--- src/rtl/multimode_reg.sv ---
// multimode_reg: WIDTH-bit register with hold/load/JK/toggle/shift/inc/dec modes,
// registered serial-out and terminal-count flags for chaining.
`default_nettype none

module multimode_reg #(
    parameter int               WIDTH     = 8,
    parameter logic [WIDTH-1:0] RESET_VAL = '0,
    parameter bit               SAT       = 1'b0
) (
    input  logic             CLK,
    input  logic             nRST,
    input  logic             SCLR,
    input  logic             EN,
    input  logic [2:0]       MODE,
    input  logic [WIDTH-1:0] D,
    input  logic [WIDTH-1:0] J,
    input  logic [WIDTH-1:0] K,
    input  logic             SI,
    output logic [WIDTH-1:0] Q,
    output logic [WIDTH-1:0] nQ,
    output logic             SO,
    output logic             TC
);

    localparam logic [2:0] MODE_HOLD = 3'b000;
    localparam logic [2:0] MODE_LOAD = 3'b001;
    localparam logic [2:0] MODE_JK   = 3'b010;
    localparam logic [2:0] MODE_TOG  = 3'b011;
    localparam logic [2:0] MODE_SHL  = 3'b100;
    localparam logic [2:0] MODE_SHR  = 3'b101;
    localparam logic [2:0] MODE_INC  = 3'b110;
    localparam logic [2:0] MODE_DEC  = 3'b111;

    localparam logic [WIDTH-1:0] ONE      = WIDTH'(1);
    localparam logic [WIDTH-1:0] ALL_ONES = '1;

    logic [WIDTH-1:0] q_reg;
    logic             so_reg;
    logic             tc_reg;

    logic [WIDTH-1:0] q_next;
    logic             so_next;
    logic             tc_next;

    logic [WIDTH-1:0] shl_val;
    logic [WIDTH-1:0] shr_val;
    logic             shl_out;
    logic             shr_out;

    // A 1-bit register has no interior bits, so both shifts collapse to Q<=SI.
    generate
        if (WIDTH == 1) begin : g_shift_narrow
            assign shl_val = SI;
            assign shr_val = SI;
            assign shl_out = q_reg[0];
            assign shr_out = q_reg[0];
        end else begin : g_shift_wide
            assign shl_val = {q_reg[WIDTH-2:0], SI};
            assign shr_val = {SI, q_reg[WIDTH-1:1]};
            assign shl_out = q_reg[WIDTH-1];
            assign shr_out = q_reg[0];
        end
    endgenerate

    always_comb begin
        q_next  = q_reg;
        so_next = so_reg;
        tc_next = 1'b0;
        if (SCLR) begin
            q_next  = RESET_VAL;
            so_next = 1'b0;
        end else if (EN) begin
            case (MODE)
                MODE_HOLD: q_next = q_reg;
                MODE_LOAD: q_next = D;
                MODE_JK:   q_next = (J & ~q_reg) | (~K & q_reg);
                MODE_TOG:  q_next = q_reg ^ D;
                MODE_SHL: begin
                    q_next  = shl_val;
                    so_next = shl_out;
                end
                MODE_SHR: begin
                    q_next  = shr_val;
                    so_next = shr_out;
                end
                MODE_INC: begin
                    if (q_reg == ALL_ONES) begin
                        tc_next = 1'b1;
                        q_next  = SAT ? q_reg : '0;
                    end else begin
                        q_next = q_reg + ONE;
                    end
                end
                MODE_DEC: begin
                    if (q_reg == '0) begin
                        tc_next = 1'b1;
                        q_next  = SAT ? q_reg : ALL_ONES;
                    end else begin
                        q_next = q_reg - ONE;
                    end
                end
                default: q_next = q_reg;
            endcase
        end
    end

    always_ff @(posedge CLK or negedge nRST) begin
        if (!nRST) begin
            q_reg  <= RESET_VAL;
            so_reg <= 1'b0;
            tc_reg <= 1'b0;
        end else begin
            q_reg  <= q_next;
            so_reg <= so_next;
            tc_reg <= tc_next;
        end
    end

    assign Q  = q_reg;
    assign nQ = ~q_reg;
    assign SO = so_reg;
    assign TC = tc_reg;

endmodule

`default_nettype wire
--- config.mk ---
export PLATFORM = asap7
export DESIGN_NAME = multimode_reg
export DESIGN_NICKNAME = d
export VERILOG_FILES = /design/src/rtl/multimode_reg.sv
export SDC_FILE = /design/constraint.sdc
export NUM_CORES = 1
export LEC_CHECK = 0
export ABC_CLOCK_PERIOD_IN_PS = 215
export CORE_MARGIN = 1.2
export CORE_UTILIZATION = 45
export CORNER = BC
export DETAILED_ROUTE_END_ITERATION = 12
export DONT_BUFFER_PORTS = 1
export SLEW_MARGIN = 10
export SYNTH_ARGS = -nofsm -noshare
export SYNTH_HDL_FRONTEND = slang
export SYNTH_SLANG_ARGS = --single-unit
--- constraint.sdc ---
# times in ps, capacitances in fF
create_clock -name CLK -period 215 [get_ports CLK]
set_input_delay 21.5 -clock CLK [delete_from_list [all_inputs] [get_ports CLK]]
set_output_delay 21.5 -clock CLK [all_outputs]
set_load 5 [all_outputs]
---- Word level (Yosys, flattened, before mapping) ----
Cells that the tools add are included.
operators by class
  eq/ne operators ......................... 9
  multiply operators ...................... 0
  bitwise gates (word level) .............. 6
  multiplexer cells ....................... 13
  shift-type cells ........................ 0
  magnitude comparators ................... 0
  reduce and logical (&&, ||, !) cells .... 6
  div/mod/pow operators ................... 0
  add/sub/neg operators ................... 2
operator list
  cell                   number
  $pmux W8 S7            1
  $mux W8                4
  $and A8 B8 Y8          2
  $not A8 Y8             2
  $eq A3 B3 Y1 const B   4
  $add A8 B1 Y8 const B  1
  $eq A8 B8 Y1 const B   1
  $logic_not A8 Y1       1
  $or A8 B8 Y8           1
  $sub A8 B1 Y8 const B  1
  $xor A8 B8 Y8          1
  $eq A3 B2 Y1 const B   2
  $mux W1                6
  $pmux W1 S2            2
  $reduce_and A2 Y1      2
  $eq A3 B1 Y1 const B   1
  $logic_not A3 Y1       1
  $reduce_bool A3 Y1     1
  $ne A2 B2 Y1 const B   1
  $reduce_bool A2 Y1     1
word-level totals
  RAM bits ................................ 0
  logic and storage cells ................. 39
  bits in registers ....................... 10
  latch bits .............................. 0
  input bits .............................. 32
  ROM bits ................................ 0
  memories ................................ 0

---- Logic depth before layout (Yosys ltp) ----
Gate-level depths: netlist (run 1).
  depth after elaboration ................. 6
  mapped depth ............................ 8
  depth with buffers taken out ............ 6

---- Least setup slack after synthesis (run 1) ----
No wires, ideal clock.
  kind .................................... register to register
  start point ............................. register q_reg[3] (netlist: Q[3])
  end point ............................... register q_reg[7] (netlist: Q[7])
  data arrival time ....................... 209.3 ps
  library setup time ...................... 14.9 ps
  slack ................................... -9.2 ps
  path buffers ............................ 1
  data required time ...................... 200.1 ps
  stages on the path, launching flop included .. 8
  path through ............................ DFFASRHQNx1 BUFx6f OR4x1 OR3x1 OR2x2 XNOR2x1 OAI22x1 AO32x2
on the way
  cells in the longest elaborated chain, start to end .. 5
  elaborated cells between the ends (all ways) .. 9
RTL lines
  element                                      line    source
  from (decl)                                  37      logic [WIDTH-1:0] q_reg;
  from (signal assigned)                       113     q_reg <= q_next;
  $add A8 B1 Y8, or another cell as far along  91      q_next = q_reg + ONE;
  $mux W8, on equally long branches            87, 95
  $pmux W8 S7 *                                73      case (MODE)
  $mux W8 *                                    72      end else if (EN) begin
  $mux W8 *                                    69      if (SCLR) begin
Every way passes the cells marked *; elsewhere a longest branch is shown, timed or not. The select of a mux whose other input is x is not followed.
A chain may end at the register's enable or synchronous reset.

---- Worst setup path after layout (run 1) ----
  start point ............................. register q_reg[2] (netlist: Q[2])
  end point ............................... register q_reg[2] (netlist: Q[2])
on the way
  cells in the longest elaborated chain, start to end .. 6
  elaborated cells between the ends (all ways) .. 14
RTL lines
  element                                                line
  branches (longest 3 deep; another with $add A8 B1 Y8)  -
  $pmux W8 S7 *                                          73
  $mux W8 *                                              72
  $mux W8 *                                              69
Mark *: on every way between the ends. The select of a mux whose other input is x is not followed.

==> results of run 1 <==
-- area by class of cell --
cell class / instances / area (µm²)
clock buffer: 4 / 0.3937
fill: 269 / 22.03
inverter: 23 / 1.050
multi-input combinational: 140 / 15.02
sequential: 10 / 3.791
tap: 50 / 1.458
tie: 10 / 0.4374
timing repair buffer: 24 / 2.114
-- worst max-delay path, stage by stage, from the launching register on --
cell and delay, ps:
DFFASRHQNx1 56, BUFx6f 23, XOR2x2 20, AND2x2 13, OR3x1 19, OA211x2 24
OA211x2 26, OAI22x1 10
-- power by group through the flow --
stage	combinational [mW]	sequential [mW]	clock, mW
5_1_grt	0.164	0.0629	0.0678
6_report	0.158	0.0622	0.0658
2_1_floorplan	0.141	0.0655	0
3_3_place_gp	0.154	0.0632	0
3_5_place_dp	0.155	0.0634	0
4_1_cts	0.157	0.0622	0.0661
-- layer usage --
layer | track usage [%] | vias up
M4 | 2.517 | 29
M6 | 0 | 0
M1 | - | 712
M5 | 2.717 | 0
M3 | 15.97 | 136
M2 | 16.09 | 1017
M7 | 0 | -
-- synth_stat cells (all sizes together), types with 3 or more instances --
master	count	area [µm²]
OAI21	3	0.3499
AO221	5	0.7290
AO22	3	0.3937
OR3	11	0.9623
AND2	8	0.6998
OA211	12	1.400
XNOR2	10	1.618
BUF	15	1.589
NAND2	20	1.750
OAI22	3	0.4374
AO32	9	1.064
OR4	3	0.3062
INV	23	1.035
OA21	12	1.225
AND4	3	0.3062
AO21	11	0.9623
NOR2	7	0.6124
DFFASRHQN	10	3.791
AND3	7	0.6269
OR2	4	0.3499
AOI21	3	0.3499
-- registers in the layout, indices dropped and copies added (netlist names) --
signal and count:
Q 8, TC 1, SO 1
-- how the worst max path moves through the flow --
| stage | from | end | slack (ps) |
|---|---|---|---|
| after floorplan | Q[0] | Q[7] | -7 |
| after global placement | Q[2] | Q[2] | 13 |
| after detailed placement | Q[2] | Q[2] | 12 |
| after CTS | Q[2] | Q[2] | 10 |
| after global routing | Q[2] | Q[2] | 5 |
| final | Q[2] | Q[2] | 8 |
-- logic make-up (layout without fill, tap and decap cells) --
group,count (synthesis),after routing,synth area share (%)
AO/OA/AOI/OAI,63,63,33.67
XOR/XNOR,11,11,8.282
buffers and inverters,38,51,12.22
flip-flops,10,10,17.65
other,1,10,0.2037
AND/OR/NAND/NOR,66,66,27.97
-- stage by stage --
step / cells / power [mW] / utilization, % / TNS, ps / setup WS (ps)
final: 261 / 0.2857 / 52.41 / 0 / 8.279
after floorplan: 198 / 0.2069 / - / -12.44 / -7.350
after global placement: 254 / 0.2169 / 51.09 / 0 / 12.67
after global routing: 261 / 0.2946 / 52.41 / 0 / 5.263
after detailed placement: 254 / 0.2183 / 51.09 / 0 / 12.01
after CTS: 260 / 0.2857 / 52.25 / 0 / 10.43
==> metrics.md, run 1 <==
| Metric | Value |
|---|---|
| Vias in the first global route | ~1700 |
| Synthesized area per cell | between 0.1 and 0.15 µm² |
| Largest net degree at the start of global routing | 30 |
| Worst Path Max Fanout | 9 |
| M4 Routed Length | 60 µm |
| CP arrival | 224 ps |
| Skew final | 1.374 ps |
| CTS tree | built |
| Sinks on the clock net | 10 |
| Worst-path clk slew | 16 ps |
| Outcome | finished, final reports clean |
| Cell Rows | 25 |
| Req. time, crit path | 232 ps |
| N_diodes | 0 |
| Post-DP HPWL | about 430 µm |
| PostCTS Resize Cnt | 0 |
| Reg power frac | 21.8% |
| Slew Limit Fails | 0 |
| Routed len/inst | 2.119 µm |
| Worst vdd ir | 2.291 mV |
| Register area share after synthesis | between 10% and 20% |
| Die span in y | 9.308 µm |
| Nets | about 240 |
| Commonest cells after routing, fill and taps aside | 20 x INVx1, 20 x NAND2x1, 20 x BUFx3 |
| Detail Route Antenna Nets | 0 |
| Global-route wire length before repair | roughly 870 µm |
| Crit. End Element | register |
| H-tree depth | 1 |
| Gate power share | 55.2% |
| Placer's final routability congestion estimate | 0.4856 |
| Worst reg2reg path endpoint | Q[2] |
| Slew @ Worst Pin | 74.68 ps |
| Fin crit period | 206.7 ps |
| R2R setup slack | 8 ps |
| Drt drc | 0 |
| Switching Power | 0.1135 mW |
| Top layer in use | M5 |
| Setup Buffers After CTS | 0 |
| Placed cell area | 23.65 µm² |
| IO Pins | 50 |
| Initial core utilization | 46.39% |
| Cell Area, Synth | ~21 µm² |
| Internal power component | 0.1722 mW |
| Cell count after synthesis | 189 |
| Share of cells above drive strength 1 | a little under two fifths |
| Pre-Repair DR Iteration Count | 4 |
| # hold bufs at CTS | 2 |
| Ys flop type | DFFASRHQNx1 |
| Inserted Clock Buffers | 3 |
| M2 wire length | between 150 and 200 µm |
| M3 routed WL | about 270 µm |
| Part of the power in the clock network | 23.0% |
| IO Port Bufs | 0 |
| Area Overhead vs Synth | 12.97% |
| Finished Cell Area | 24.26 µm² |
| Clock Tree Root | BUFx2 |
| Yosys cell types | 36 |
| Rel. slew slack | 76.66% |
| Synthesized flop and latch total | 10 |
| Crit start category | register |
| Final Setup Violations | 0 |
| DRT iter0 DRCs | 56 |
| R2r worst-path depth | 7 |
| Net Sw Frac | between 30% and 40% |
| Part of the cycle the worst path needs | 96.15% |
| Avg Vias per Cell | 7.257 |
| Max Fclk | 4.837 GHz |
| Crit Reg-Reg Startpoint | Q[2] |
| Clock buffer depth | 2 |
| Core area | 46.29 µm² |
| Async SR Flop Fraction | 100.0% |
| Total global-route track usage | under 10% |
| Syn. warnings | 1 |
| Die area | 86.64 µm² |
| Pwr Density | approximately 12000 mW/mm² |
| Number of max-cap violations | 0 |
| Die X | 9.308 µm |
| Routed vias | 1894 |
| Min Hold Slack | 1.881 ps |
| Hold Violations, Final | 0 |
| GRT overflow | 0 |
| P_leak | 15.03 nW |
| Worst hold path class | in -> async |
| Drt total wl | 553 µm |
| Worst Setup Path Type | reg -> reg |
| RSZ-0062 raised after global routing | no |
| Clock Latency Late Sink | 29 ps |
Power figures use the tool's default switching activity.
==> run 2: changes to the inputs <==
- CORE_ASPECT_RATIO: not set -> 0.75
==> run 2 against run 1 <==
Worst hold slack lost 0.49 ps. Utilization grew 1.1 points. Flip-flop and latch count is the same. Combinational power is essentially flat. Power grew 0.74%. Die area grew 0.41%. Largest cell class unchanged. Clock-buffer cell count is the same. Sequential share of layout area grew 0.21 points. Wire length grew 9.0%. Non-clock buffer count shrank 1.
==> metrics.md, run 2 (synthesized netlist as in run 1, its figures left out) <==
| Metric | Value |
|---|---|
| Routed vias | 2029 |
| Outcome | finished, final reports clean |
| Internal power component | 0.1713 mW |
| DRT iter0 DRCs | 56 |
| Largest net degree at the start of global routing | 30 |
| Slowest-stage cell, CP | DFFASRHQNx1 |
| Die span in y | 8.383 µm |
| M4 Routed Length | 89 µm |
| Die area | 86.99 µm² |
| P_leak | 14.90 nW |
| CTS tree | built |
| Worst hold path class | in -> reg |
| Die X | 10.38 µm |
| Max Fclk | 4.844 GHz |
| Worst Setup Path Type | reg -> reg |
| Placer's final routability congestion estimate | 0.5496 |
| Switching Power | 0.1165 mW |
| IO Pins | 50 |
| CP top delay family | compound AO/OA/AOI/OAI gates |
| Clock buffer depth | 2 |
| H-tree depth | 1 |
| Crit start category | register |
| Finished Core Util | 53.56% |
| Power, Total | 0.2878 mW |
| Crit Reg-Reg Startpoint | Q[2] |
| Slew Limit Fails | 0 |
| Rel. slew slack | 80.27% |
| Pwr Density | 12020 mW/mm² |
| Final setup TNS | 0 ps |
| Min-delay src | EN |
| Reg power frac | 21.3% |
| Critical path buffers and inverters | 1 |
| Commonest cells after routing, fill and taps aside | 20 x INVx1, 20 x NAND2x1, 19 x BUFx3 |
| Cell Rows | 21 |
| Worst vdd ir | ~3.9 mV |
| GRT overflow | 0 |
| Most used cell, CP | OA211x2 |
| Pre-Repair DR Iteration Count | 4 |
| Gate power share | ~55% |
| Clock Latency Late Sink | 30 ps |
| Hold Violations, Final | 0 |
| Max incr delay on CP | roughly 52 ps |
| Post-DP HPWL | 448.4 µm |
| Drt total wl | about 600 µm |
| Global-route wire length before repair | 906 µm |
| N_diodes | 0 |
| IO Port Bufs | 0 |
| Min Hold Slack | approximately 1.4 ps |
| Avg Vias per Cell | ~8.1 |
| Req. time, crit path | 233 ps |
| Worst Path Max Fanout | 10 |
| Routed len/inst | about 2.4 µm |
| Share of cells above drive strength 1 | 38.10% |
| Area Overhead vs Synth | 11.48% |
| Total global-route track usage | 8.151% |
| # hold bufs at CTS | 3 |
| Crit. End Element | register |
| Cell-by-cell trace of the critical path | BUFx6f, XOR2x2, AND2x2, OR3x1, OA211x2, OA211x2, OAI22x1 |
| RSZ-0062 raised after global routing | no |
| Sinks on the clock net | 10 |
| CP arrival | 224 ps |
| Setup Buffers After CTS | 0 |
| Net Sw Frac | 40.48% |
| Initial core utilization | 48.04% |
| Inserted Clock Buffers | 3 |
| Clock Tree Root | BUFx2 |
| Core area | 44.70 µm² |
| Detail Route Antenna Nets | 0 |
| Fin crit period | between 200 and 250 ps |
| Top reg by flops | Q |
| Part of the cycle the worst path needs | 96.02% |
| Number of max-cap violations | 0 |
| Part of the power in the clock network | 23.6% |
| Skew final | 1.698 ps |
| Crit. Startpoint | Q[2] |
| Largest register FFs | 8 |
| Slew @ Worst Pin | 63.13 ps |
| Nets | 243 |
| M3 routed WL | 275 µm |
| Drt drc | 0 |
| PostCTS Resize Cnt | 0 |
| M2 wire length | between 200 and 250 µm |
| Vias in the first global route | 1774 |
| Final Setup Violations | 0 |
| Worst-path clk slew | approximately 17 ps |
## run 2: changes by cell type in the layout (fill, tap and decap cells not counted), sizes merged
cell,previous run,this run
BUF,28,27
## run 2: metal layers
layer	track usage, %	share of wire, %
M5	2.303	4.1
M7	0	0
M4	3.453	15
M2	18.16	35
M3	15.86	46
M6	0	0
## run 2: worst paths after layout
check                           slack, ps  cells after the start  endpoint
worst max register to register          9                      7      Q[2]
worst max-delay path                    9                      7      Q[2]
max in group asynchronous             203                      2      Q[1]
worst min register to register         55                      1      Q[6]
min in group asynchronous               2                      2      Q[5]
worst min-delay path                    1                      1        TC
## run 2: power groups by stage
stage	clock network, mW	registers (mW)	logic, mW
after global routing	0.0694	0.0618	0.165
after floorplan	0	0.0655	0.141
after CTS	0.0668	0.0612	0.159
after global placement	0	0.0622	0.154
after detailed placement	0	0.0624	0.155
final	0.0679	0.0613	0.159
## run 2: metrics by stage
stage | std cells | instance area [µm²] | worst slack [ps]
floorplan | 198 | 21.94 | -7.350
global placement | 245 | 23.33 | 12.72
detailed placement | 245 | 23.33 | 10.55
CTS | 252 | 23.94 | 9.180
global route | 252 | 23.94 | 3.047
finish | 252 | 23.94 | 8.568
## run 2: layout make-up
class,count,area [µm²]
fill,284,20.76
multi-input combinational,140,15.02
tie,10,0.4374
sequential,10,3.791
tap,42,1.225
clock buffer,4,0.3937
inverter,23,1.050
timing repair buffer,23,2.027
